**config.mk**
```make
export PLATFORM = ihp-sg13g2
export DESIGN_NAME = uart_tx_core
export DESIGN_NICKNAME = d
export VERILOG_FILES = /design/src/rtl/uart_tx_core.sv
export SDC_FILE = /design/constraint.sdc
export NUM_CORES = 1
export LEC_CHECK = 0
export ABC_CLOCK_PERIOD_IN_PS = 2300
export BUFFER_PORTS_ARGS = -buffer_cell sg13g2_buf_1
export CAP_MARGIN = 0
export CORE_MARGIN = 24
export CORE_UTILIZATION = 50
export CTS_CLUSTER_DIAMETER = 120
export CTS_CLUSTER_SIZE = 4
export DETAILED_ROUTE_END_ITERATION = 8
export MAX_ROUTING_LAYER = Metal4
export PLACE_DENSITY = 0.69
export SETUP_SLACK_MARGIN = 0.3
export SLEW_MARGIN = 25
export SYNTH_ARGS = -nofsm -noshare
export SYNTH_HDL_FRONTEND = slang
export SYNTH_SLANG_ARGS = --single-unit
```
**constraint.sdc**
```tcl
create_clock -name clk -period 2.3 [get_ports clk]
set_input_delay 0.23 -clock clk [delete_from_list [all_inputs] [get_ports clk]]
set_output_delay 0.23 -clock clk [all_outputs]
set_load 0.05 [all_outputs]
```
**src/rtl/uart_tx_core.sv**
```systemverilog
// UART transmitter: start bit, LSB-first payload, optional parity and stop bit,
// one bit per baud clock; TX_OUT and busy come straight from flops.
module uart_tx_core #(
  parameter int DATA_WIDTH = 8
) (
  input  logic                  clk,
  input  logic                  rst,
  input  logic [DATA_WIDTH-1:0] P_DATA,
  input  logic                  Data_Valid,
  input  logic                  PAR_EN,
  input  logic                  PAR_TYP,
  output logic                  TX_OUT,
  output logic                  busy
);

  localparam int CW = $clog2(DATA_WIDTH) + 1;

  // state | meaning: IDLE line high | START bit 0 | DATA payload | PARITY | STOP line high
  typedef enum logic [2:0] {
    S_IDLE,
    S_START,
    S_DATA,
    S_PARITY,
    S_STOP
  } state_e;

  state_e                state_q, state_d;
  logic [DATA_WIDTH-1:0] data_q, data_d;
  logic [CW-1:0]         cnt_q, cnt_d;
  logic                  par_en_q, par_en_d;
  logic                  par_typ_q, par_typ_d;
  logic                  tx_q, tx_d;
  logic                  busy_q, busy_d;
  logic                  bit_sel;

  always_ff @(posedge clk or negedge rst) begin
    if (!rst) begin
      state_q   <= S_IDLE;
      data_q    <= '0;
      cnt_q     <= '0;
      par_en_q  <= 1'b0;
      par_typ_q <= 1'b0;
      tx_q      <= 1'b1;
      busy_q    <= 1'b0;
    end else begin
      state_q   <= state_d;
      data_q    <= data_d;
      cnt_q     <= cnt_d;
      par_en_q  <= par_en_d;
      par_typ_q <= par_typ_d;
      tx_q      <= tx_d;
      busy_q    <= busy_d;
    end
  end

  always_comb begin
    state_d   = state_q;
    data_d    = data_q;
    cnt_d     = cnt_q;
    par_en_d  = par_en_q;
    par_typ_d = par_typ_q;
    case (state_q)
      S_IDLE: begin
        if (Data_Valid) begin
          data_d    = P_DATA;
          par_en_d  = PAR_EN;
          par_typ_d = PAR_TYP;
          cnt_d     = '0;
          state_d   = S_START;
        end
      end
      S_START: begin
        cnt_d   = '0;
        state_d = S_DATA;
      end
      S_DATA: begin
        if (cnt_q == CW'(DATA_WIDTH - 1)) begin
          state_d = par_en_q ? S_PARITY : S_STOP;
        end else begin
          cnt_d = cnt_q + CW'(1);
        end
      end
      S_PARITY: state_d = S_STOP;
      S_STOP:   state_d = S_IDLE;
      default:  state_d = S_IDLE;
    endcase
  end

  // Outputs are decoded from the next state so the registered line is
  // already showing the bit belonging to the state being entered.
  always_comb begin
    bit_sel = 1'b0;
    for (int i = 0; i < DATA_WIDTH; i++) begin
      if (cnt_d == CW'(i)) bit_sel = data_d[i];
    end
  end

  always_comb begin
    tx_d   = 1'b1;
    busy_d = 1'b0;
    case (state_d)
      S_IDLE: begin
        tx_d   = 1'b1;
        busy_d = 1'b0;
      end
      S_START: begin
        tx_d   = 1'b0;
        busy_d = 1'b1;
      end
      S_DATA: begin
        tx_d   = bit_sel;
        busy_d = 1'b1;
      end
      S_PARITY: begin
        tx_d   = (^data_d) ^ par_typ_d;
        busy_d = 1'b1;
      end
      S_STOP: begin
        tx_d   = 1'b1;
        busy_d = 1'b1;
      end
      default: begin
        tx_d   = 1'b1;
        busy_d = 1'b0;
      end
    endcase
  end

  assign TX_OUT = tx_q;
  assign busy   = busy_q;

endmodule

```
== Word level (Yosys, flattened, before mapping) ==
Cells that the tools add are included.
Storage, ports and cells
  word-level logic and storage cells: 50
  output and inout port bits: 2
  register bits: 19
Cells by class
  reductions and logical operators: 5
  mux-type cells: 21
  eq/ne operators: 15
  bitwise gates (word level): 1
  $add $sub $neg: 1
Operator list (count)
  equality test 4 x 3 -> 1 bit (second input constant): 5
  two-way mux 8 bit: 2
  equality test 3 x 2 -> 1 bit (second input constant): 4
  one-hot mux 3 bit (4 select lines): 1
  one-hot mux 4 bit (3 select lines): 1
  two-way mux 1 bit: 11
  two-way mux 3 bit: 3
  equality test 4 x 2 -> 1 bit (second input constant): 2
  two-way mux 4 bit: 2
  parity 8 bit: 1
  equality test 3 x 1 -> 1 bit (second input constant): 2
  adder 4 x 1 -> 4 bit (second input constant): 1
  equality test 4 x 1 -> 1 bit (second input constant): 1
  logical NOT 4 bit: 1
  OR reduction 4 bit: 1
  equality test 3 bit (second input constant): 1
  logical NOT 3 bit: 1
  one-hot mux 1 bit (3 select lines): 1
  AND reduction 2 bit: 1
  bitwise XOR 1 bit: 1

== Longest topological paths before layout ==
Gate-level depths: netlist of run 1.
  word-level depth: 13
  depth in mapped cells: 9

== Worst setup path after synthesis of run 1 ==
Ideal clock, no wire load.
  kind: input-to-reg
  from: input Data_Valid
  to: register tx_q, in the netlist TX_OUT
  setup time: 0.127 ns
  stages on the path: 7
  setup slack: 1.048 ns
  arrival: 1.125 ns
  buffers on the path: 0
  required time: 2.173 ns
  cells stage by stage: nor3_1 o21ai_1 mux4_1 a22oi_1 a21o_1 a221oi_1 a22oi_1
Between the ends
  word-level cells in the longest chain between the ends: 12
  elaborated cells on any way between the ends: 30
Ends and longest elaborated chain
  start, declared: line 9  | input logic Data_Valid,
  two-way mux 4 bit: line 64  | if (Data_Valid) begin
  one-hot mux 4 bit (3 select lines): line 62  | case (state_q)
  logical NOT 4 bit: line 94  | if (cnt_d == CW'(i)) bit_sel = data_d[i];
  two-way mux 1 bit (8 in series): line 94
  one-hot mux 1 bit (3 select lines) (*): line 101  | case (state_d)
  end signal, assigned: line 51  | tx_q <= tx_d;
  end, declared: line 32  | logic tx_q, tx_d;
Every way passes the cells marked *; elsewhere a longest branch is shown, timed or not.
A chain may end at the register's enable or synchronous reset.

== Worst setup path in the final report of run 1 ==
  from: register state_q[0]
  to: register tx_q, in the netlist TX_OUT
Between the ends
  elaborated cells on any way between the ends: 32
RTL lines
  start, declared: line 27  | state_e state_q, state_d;
  start signal, assigned: line 46  | state_q <= state_d;
  logical NOT 3 bit (*): line 62
  two-way mux 8 bit (*): line 62
  via data_d[2]: line 28  | logic [DATA_WIDTH-1:0] data_q, data_d;
  two-way mux 1 bit (6 in series): line 94
  one-hot mux 1 bit (3 select lines) (*): line 101
Mark *: on every way through the listed nets, which the timed path passes. The rest lies on a longest branch.

==> results of run 1 <==
## worst min-delay path by stage
stage / cells after the start / from / endpoint / slack (ns)
final: 2 / PAR_EN / par_en_q / 0.23
after global routing: 2 / PAR_TYP / par_typ_q / 0.21
after CTS: 2 / PAR_TYP / par_typ_q / 0.23
after detailed placement: 2 / cnt_q[3] / cnt_q[3] / 0.32
after global placement: 1 / state_q[2] / state_q[1] / 0.33
after floorplan: 1 / state_q[2] / state_q[1] / 0.29
## sequential cells by signal, summed over array words and instances, names as in the netlist
signal,cells
TX_OUT,1
busy,1
cnt_q,4
data_q,8
par_en_q,1
par_typ_q,1
state_q,3
## synthesized netlist by cell type (all sizes together) (3+ instances only)
cell | n | area share (%)
a21o | 6 | 3.8
a21oi | 9 | 4.0
dfrbpq | 19 | 46
inv | 11 | 3.0
mux2 | 9 | 8.8
nand2 | 10 | 3.6
nand2b | 5 | 2.2
nand3 | 3 | 1.3
nor2 | 13 | 4.7
nor3 | 3 | 1.3
o21ai | 11 | 4.9
or2 | 4 | 2.1
xnor2 | 7 | 5.0
## metal layers
metal / share of wire [%] / up-vias / track usage (%)
Metal1: - / 479 / -
Metal2: 53 / 437 / 12.16
Metal3: 42 / 36 / 6.521
Metal4: 5.1 / 0 / 0
Metal5: 0 / - / -
## power breakdown
| part | internal, mW | switching (mW) | total [mW] |
|---|---|---|---|
| Clock | 0.0445 | 0.0735 | 0.118 |
| Sequential | 0.635 | 0.0798 | 0.715 |
| Combinational | 0.289 | 0.319 | 0.608 |
## cell families (layout without fill, tap and decap cells)
logic type	count (synthesis)	after routing
AND/OR/NAND/NOR	42	42
AO/OA/AOI/OAI	30	30
buffers and inverters	13	36
multiplexers	10	10
XOR/XNOR	8	8
flip-flops	19	19
## worst max-delay path, cell delays in order, from the launching register on
cell,delay (ns)
dfrbpq_1,0.26
or2_2,0.18
or2_2,0.20
buf_1,0.18
mux2_2,0.18
a22oi_1,0.06
a21o_1,0.12
a221oi_1,0.16
a22oi_1,0.08
## through the flow
stage	total power [mW]	utilization (%)	cell area (um2)	hold slack (ns)
finish	1.441	56.72	2174	0.2309
global placement	1.315	55.40	2123	0.3255
detailed placement	1.320	55.40	2123	0.3214
CTS	1.445	56.72	2174	0.2341
floorplan	1.197	-	2023	0.2865
global route	1.530	56.72	2174	0.2057
## cell type report
cell class / instances / share of cell area [%]
sequential: 19 / 42.82
clock inverter: 1 / 0.2504
clock buffer: 5 / 2.087
timing repair buffer: 19 / 6.344
inverter: 11 / 2.755
multi-input combinational: 90 / 45.74
==> results.sh, run 1 <==
export IMPL_first_iter_violations=111
export IMPL_power_density_nw_per_um2=662.8
export IMPL_ff2ff_setup_slack_ns=0.76
export IMPL_synthSimpleGateAreaFrac_pct=17.49
export IMPL_cap_violations=0
export IMPL_ys_ff_latch=19
export IMPL_path_class="register to register"
export IMPL_synth_cell_types=25
export IMPL_initial_core_util_pct=52.79
export IMPL_setup_tns_final_ns=0
export IMPL_syn_area_per_cell_um2=16.58
export IMPL_setup_violations=0
export IMPL_area_growth_pct=7.444
export IMPL_outcome="complete, no violations"
export IMPL_synth_xor_area_share_pct=5.740
export IMPL_clockRootBuffer="buf_2"
export IMPL_grt_pass1_wl_um=6012
export IMPL_final_cell_mix="19 x dfrbpq_1, 19 x buf_1, 13 x nor2_1"
export IMPL_grt_pass1_vias=995
export IMPL_track_usage_pct=6.255
export IMPL_grt_max_degree=9
export IMPL_grt_ovfl_total=0
export IMPL_total_leakage_power_nw=114.4
export IMPL_ys_flop_type="dfrbpq_1"
export IMPL_numCtsBuffers=5
export IMPL_synth_compound_area_share_pct=15.24
export IMPL_clk_latency_ns=0.20
export IMPL_final_antenna_net_count=0
export IMPL_core_um2=3832
export IMPL_syn_inst=122
export IMPL_reg2reg_depth=8
export IMPL_taps=0
export IMPL_syn_area_um2=2023
export IMPL_critPathArrivalTime_ns=1.62
export IMPL_drc_errors=0
export IMPL_cts_sinks=19
export IMPL_port_buffers=14
export IMPL_antennaDiodeCount=0
export IMPL_cts_max_path_buffers=2
export IMPL_crit_path_end="TX_OUT"
export IMPL_die_w_um=111.6
export IMPL_final_layout_size_suffix_gt1_share_pct=11.72
export IMPL_ctsHoldBuffers=0
export IMPL_drtPass1Iterations=4
export IMPL_wl_metal4_um=185
export IMPL_dieHeight_um=111.6
export IMPL_wl_metal2_um=1921
export IMPL_required_ns=2.38
export IMPL_critPathMaxFanout=8
export IMPL_fanout_violations=0
export IMPL_fin_cells=145
export IMPL_synth_comb_area_leader="simple AND/OR/NAND/NOR gates"
export IMPL_rsz0062_at_grt="false"
export IMPL_vias=952
export IMPL_r2r_end="TX_OUT"
export IMPL_die_area_um2=12460
export IMPL_antenna_found_initial=0
export IMPL_max_vdd_ir_drop_mv=4.155
export IMPL_crit_path_start_kind="register"
export IMPL_wl_metal3_um=1547
export IMPL_final_hold_viol_count=0
export IMPL_multiInputGateArea_um2=994.3
export IMPL_placed_cells=139
export IMPL_tightestPinTransition_ns=0.2228
export IMPL_cts_setup_buffers=0
export IMPL_final_max_slew_violation_count=0
export IMPL_synth_area_mux_share_pct=10.67
export IMPL_crit_path_start="state_q[0]"
export IMPL_reg2reg_from="state_q[0]"
export IMPL_setup_ws_ns=0.7605
export IMPL_final_period_utilization_pct=66.93
export IMPL_clkSlewWorstSetupHoldPaths_ns=0.06
export IMPL_gp_congestion=0.6009
export IMPL_fp_row_count=16
export IMPL_dp_slack_ns=0.7902
export IMPL_hpwl_um=2832
export IMPL_post_drt_wl_per_cell_um=25.21
export IMPL_max_freq_mhz=649.6
export IMPL_vias_per_cell=6.566
export IMPL_regArea_um2=930.8
export IMPL_crit_path_end_kind="register"
export IMPL_seq_area_frac_synth_pct=46.01
export IMPL_cts_tree="done"
export IMPL_wl_um=3655
export IMPL_h_tree_depth=2
export IMPL_nets=159
export IMPL_post_cts_resized=0
export IMPL_io_pins=15
export IMPL_hp_class="input port to register"
export IMPL_syn_num_nets=135
export IMPL_max_slew_margin_pct=91.12
export IMPL_period_needed_ns=1.539
export IMPL_fillers=207
export IMPL_yosys_warnings=1
export IMPL_finClkSkew_ns=0.01080
Note: power is estimated with default switching activity, not from simulation.
==> run 2, diff against run 1 <==
- ABC_CLOCK_PERIOD_IN_PS: 2300 -> 1600
- clock period: 2.3 -> 1.6 ns (I/O delays scaled with it)
==> results.sh, run 2 (synthesized netlist as in run 1, its figures left out) <==
export IMPL_placed_cells=139
export IMPL_largest_register_ffs=8
export IMPL_reg2reg_depth=7
export IMPL_cap_violations=0
export IMPL_fanout_violations=0
export IMPL_die_area_um2=12460
export IMPL_taps=0
export IMPL_critPathTopFamily="compound AO/OA/AOI/OAI gates"
export IMPL_fp_row_count=16
export IMPL_critPathSlowestCell="dfrbpq_2"
export IMPL_grt_pass1_vias=980
export IMPL_total_leakage_power_nw=106.6
export IMPL_period_needed_ns=1.317
export IMPL_placed_area_um2=2123
export IMPL_hp_class="input port to register"
export IMPL_rsz0062_at_grt="true"
export IMPL_worst_path_stages=7
export IMPL_h_tree_depth=2
export IMPL_final_antenna_net_count=0
export IMPL_ctsHoldBuffers=0
export IMPL_reg2reg_from="state_q[0]"
export IMPL_setup_violations=0
export IMPL_max_slew_margin_pct=91.24
export IMPL_core_um2=3832
export IMPL_final_hold_viol_count=0
export IMPL_final_cell_mix="31 x buf_1, 15 x dfrbpq_1, 13 x nor2_1"
export IMPL_clkSlewWorstSetupHoldPaths_ns=0.06
export IMPL_top_regs="data_q x8, cnt_q x4, state_q x3"
export IMPL_crit_path_end_kind="register"
export IMPL_final_layout_size_suffix_gt1_share_pct=15.19
export IMPL_cts_max_path_buffers=2
export IMPL_path_buf_inv=0
export IMPL_setup_tns_final_ns=0
export IMPL_antenna_found_initial=0
export IMPL_final_common_cell="buf_1"
export IMPL_cp_cell_sequence="a21o_1 -> o21ai_1 -> mux4_1 -> a22oi_1 -> a21o_1 -> a221oi_1 -> a22oi_1"
export IMPL_max_freq_mhz=759.1
export IMPL_area_growth_pct=13.45
export IMPL_cts_sinks=19
export IMPL_initial_core_util_pct=52.79
export IMPL_final_period_utilization_pct=82.33
export IMPL_multiInputGateArea_um2=1007
export IMPL_wl_um=3907
export IMPL_crit_path_start="state_q[0]"
export IMPL_io_pins=15
export IMPL_stdcell_area_um2=2295
export IMPL_final_max_slew_violation_count=0
export IMPL_dieHeight_um=111.6
export IMPL_finClkSkew_ns=0.006694
export IMPL_outcome="complete, no violations"
export IMPL_post_drt_wl_per_cell_um=24.73
export IMPL_clk_latency_ns=0.19
export IMPL_grt_ovfl_total=0
export IMPL_fillers=209
export IMPL_gp_congestion=0.6083
export IMPL_critPathArrivalTime_ns=1.39
export IMPL_antennaDiodeCount=0
export IMPL_hpwl_um=3035
export IMPL_numCtsBuffers=5
export IMPL_track_usage_pct=6.336
export IMPL_port_buffers=14
export IMPL_vias=987
export IMPL_required_ns=1.67
export IMPL_first_iter_violations=116
export IMPL_grt_pass1_wl_um=6170
export IMPL_max_vdd_ir_drop_mv=4.979
export IMPL_fin_cells=158
export IMPL_clockRootBuffer="buf_2"
export IMPL_finalPower_mw=2.149
export IMPL_drtPass1Iterations=4
export IMPL_crit_path_end="TX_OUT"
export IMPL_regArea_um2=938.0
export IMPL_power_density_nw_per_um2=936.4
export IMPL_drc_errors=0
export IMPL_max_stage_delay_ns=0.21
export IMPL_tightestPinTransition_ns=0.2196
export IMPL_nets=172
export IMPL_crit_path_start_kind="register"
export IMPL_cts_tree="done"
export IMPL_path_class="register to register"
export IMPL_ff2ff_setup_slack_ns=0.28
export IMPL_die_w_um=111.6
export IMPL_critPathMaxFanout=5
export IMPL_vias_per_cell=6.247
export IMPL_r2r_end="TX_OUT"
export IMPL_largest_register="data_q"
export IMPL_grt_max_degree=9
## run 2: cell count changes in the layout (fill, tap and decap cells not counted), sizes merged
cell | previous run | this run
buf | 24 | 37
## run 2: cell type report
class	instances	share of cell area [%]
Clock buffer	5	1.976
Clock inverter	1	0.2372
Timing Repair Buffer	32	10.43
Multi-Input combinational cell	90	43.87
Inverter	11	2.609
Sequential cell	19	40.87
## run 2: how the worst min path moves through the flow
stage	startpoint	end	slack [ns]	cells after the start
after floorplan	rst	TX_OUT	0.26	0
after global placement	cnt_q[3]	cnt_q[3]	0.31	2
after detailed placement	cnt_q[3]	cnt_q[3]	0.31	2
after CTS	PAR_EN	par_en_q	0.17	2
after global routing	PAR_EN	par_en_q	0.16	2
final	PAR_EN	par_en_q	0.17	2
## run 2: report_power, final
part,switching (mW),internal [mW]
combinational,0.482,0.466
clock,0.104,0.0641
sequential,0.112,0.920
total,0.699,1.45
## run 2: repair_timing
action                                  in CTS  in global routing
setup buffers                               10                  3
pin swaps                                    5                  5
resized for setup                            5                  3
endpoints found under the setup margin       1                  1
## run 2: per-layer routing
layer | wire, um | vias up | share of wire, % | GRT usage (%)
Metal4 | 205 | 0 | 5.2 | 0.4219
Metal3 | 1790 | 30 | 46 | 7.016
Metal1 | - | 503 | - | -
Metal5 | 0 | - | 0 | -
Metal2 | 1911 | 454 | 49 | 11.35
## run 2: per-stage QoR
step	hold WS, ns	utilization, %	worst slack, ns
2_1_floorplan	0.2570	-	0.3664
3_3_place_gp	0.3104	55.40	0.2360
3_5_place_dp	0.3118	55.40	0.1739
4_1_cts	0.1671	58.95	0.3007
5_1_grt	0.1562	59.90	0.2009
6_report	0.1692	59.90	0.2827
==> run 3, diff against run 2 <==
- ABC_CLOCK_PERIOD_IN_PS: 1600 -> 1300
- clock period: 1.6 -> 1.3 ns (I/O delays scaled with it)
==> results.sh, run 3 (synthesized netlist as in run 1, its figures left out) <==
export IMPL_largest_register="data_q"
export IMPL_clk_latency_ns=0.21
export IMPL_outcome="complete, no violations"
export IMPL_clkSlewWorstSetupHoldPaths_ns=0.06
export IMPL_drtPass1Iterations=4
export IMPL_port_buffers=14
export IMPL_required_ns=1.38
export IMPL_final_period_utilization_pct=99.78
export IMPL_pwr_share_seq_pct=46.4
export IMPL_path_common_cell="or2_2"
export IMPL_fanout_violations=0
export IMPL_antenna_found_initial=0
export IMPL_p_int_mw=1.828
export IMPL_top_regs="data_q x8, cnt_q x4, state_q x3"
export IMPL_initial_core_util_pct=52.79
export IMPL_vias_per_cell=6.048
export IMPL_hp_class="input port to register"
export IMPL_first_iter_violations=141
export IMPL_ctsHoldBuffers=0
export IMPL_crit_path_start_kind="register"
export IMPL_tightestPinTransition_ns=0.2530
export IMPL_antennaDiodeCount=0
export IMPL_cp_cell_sequence="or2_2 -> or2_2 -> buf_4 -> mux2_2 -> mux2_1 -> a21oi_1 -> a221oi_1 -> a22oi_1"
export IMPL_max_stage_delay_ns=0.21
export IMPL_grt_pass1_wl_um=6436
export IMPL_fin_cells=166
export IMPL_area_growth_pct=17.31
export IMPL_fin_util_pct=61.93
export IMPL_numCtsBuffers=5
export IMPL_critPathSlowestCell="dfrbpq_2"
export IMPL_final_cell_mix="38 x buf_1, 15 x dfrbpq_1, 12 x nor2_1, 12 x inv_1, 11 x o21ai_1"
export IMPL_rsz0062_at_grt="true"
export IMPL_timing_hold_ws_ns=0.1356
export IMPL_final_common_cell="buf_1"
export IMPL_largest_register_ffs=8
export IMPL_swShare_pct=32.59
export IMPL_cts_max_path_buffers=2
export IMPL_placed_cells=153
export IMPL_path_buf_inv=1
export IMPL_setup_violations=0
export IMPL_h_tree_depth=2
export IMPL_final_max_slew_violation_count=0
export IMPL_critPathArrivalTime_ns=1.38
export IMPL_max_slew_margin_pct=89.91
export IMPL_path_class="register to register"
export IMPL_cts_tree="done"
export IMPL_power_density_nw_per_um2=1143
export IMPL_critPathMaxFanout=6
export IMPL_drc_errors=0
export IMPL_clockRootBuffer="buf_2"
export IMPL_grt_max_degree=9
export IMPL_final_hold_viol_count=0
export IMPL_grt_ovfl_total=0
export IMPL_cap_violations=0
export IMPL_core_um2=3832
export IMPL_dieHeight_um=111.6
export IMPL_track_usage_pct=6.729
export IMPL_critPathTopFamily="compound AO/OA/AOI/OAI gates"
export IMPL_cts_sinks=19
export IMPL_fp_row_count=16
export IMPL_die_w_um=111.6
export IMPL_wl_um=4027
export IMPL_combPwrFrac_pct=45.0
export IMPL_vias=1004
export IMPL_gp_congestion=0.5952
export IMPL_total_leakage_power_nw=103.8
export IMPL_final_antenna_net_count=0
export IMPL_final_layout_size_suffix_gt1_share_pct=15.66
export IMPL_hpwl_um=3170
export IMPL_p_switching_mw=0.8838
export IMPL_max_vdd_ir_drop_mv=7.432
export IMPL_io_pins=15
export IMPL_finClkSkew_ns=0.008126
export IMPL_period_needed_ns=1.297
export IMPL_nets=178
export IMPL_crit_path_end_kind="register"
export IMPL_die_area_um2=12460
export IMPL_grt_pass1_vias=1045
export IMPL_taps=0
export IMPL_power_frac_clock_pct=8.6
export IMPL_post_drt_wl_per_cell_um=24.26
export IMPL_max_freq_mhz=770.9
==> run 3: cell types whose count changed in the layout (fill, tap and decap cells not counted), sizes merged <==
cell  before  now
buf       37   45
==> run 3: layout make-up <==
| class | instances | area (um2) |
|---|---|---|
| clock buffer | 7 | 59.88 |
| clock inverter | 1 | 5.443 |
| fill | 201 | 1459 |
| inverter | 11 | 59.88 |
| multi-input combinational | 90 | 1011 |
| sequential | 19 | 938.0 |
| timing repair buffer | 38 | 299.4 |
==> run 3: stage by stage <==
stage / area [um2] / setup TNS (ns) / total power, mW / worst slack (ns)
2_1_floorplan: 2034 / 0 / 2.124 / 0.1031
3_3_place_gp: 2243 / -0.01426 / 2.408 / -0.01426
3_5_place_dp: 2243 / -0.06470 / 2.442 / -0.06470
4_1_cts: 2337 / 0 / 2.700 / 0.02194
5_1_grt: 2373 / -0.05325 / 2.883 / -0.05325
6_report: 2373 / 0 / 2.712 / 0.002845
==> run 3: power groups by stage <==
stage	sequential, mW	combinational (mW)	clock, mW
after floorplan	1.26	0.862	0
after global placement	1.26	1.15	0
after detailed placement	1.27	1.17	0
after CTS	1.25	1.20	0.242
after global routing	1.28	1.34	0.266
final	1.26	1.22	0.234
==> run 3: routing by layer <==
| layer | track usage [%] | share of wire (%) | vias up | routed length [um] |
|---|---|---|---|---|
| Metal5 | - | 0 | - | 0 |
| Metal4 | 0.6904 | 7.9 | 0 | 318 |
| Metal3 | 7.249 | 44 | 45 | 1767 |
| Metal2 | 12.08 | 48 | 440 | 1942 |
| Metal1 | - | - | 519 | - |
==> run 3: what timing repair did <==
action                                  4_1_cts  5_1_grt
pin swaps                                     4        5
resized for setup                             0        5
endpoints found under the setup margin        1        4
setup buffers                                 3        2
==> run 3: path summary, 6_finish.rpt <==
check | depth (start not counted) | from | slack (ns) | endpoint
max | 8 | state_q[0] | 0.003 | TX_OUT
min | 2 | PAR_TYP | 0.14 | par_typ_q
max reg2reg | 8 | state_q[0] | 0.003 | TX_OUT
min reg2reg | 2 | cnt_q[3] | 0.35 | cnt_q[3]
max in group asynchronous | 2 | rst | 0.81 | state_q[2]
min in group asynchronous | 1 | rst | 0.16 | cnt_q[2]
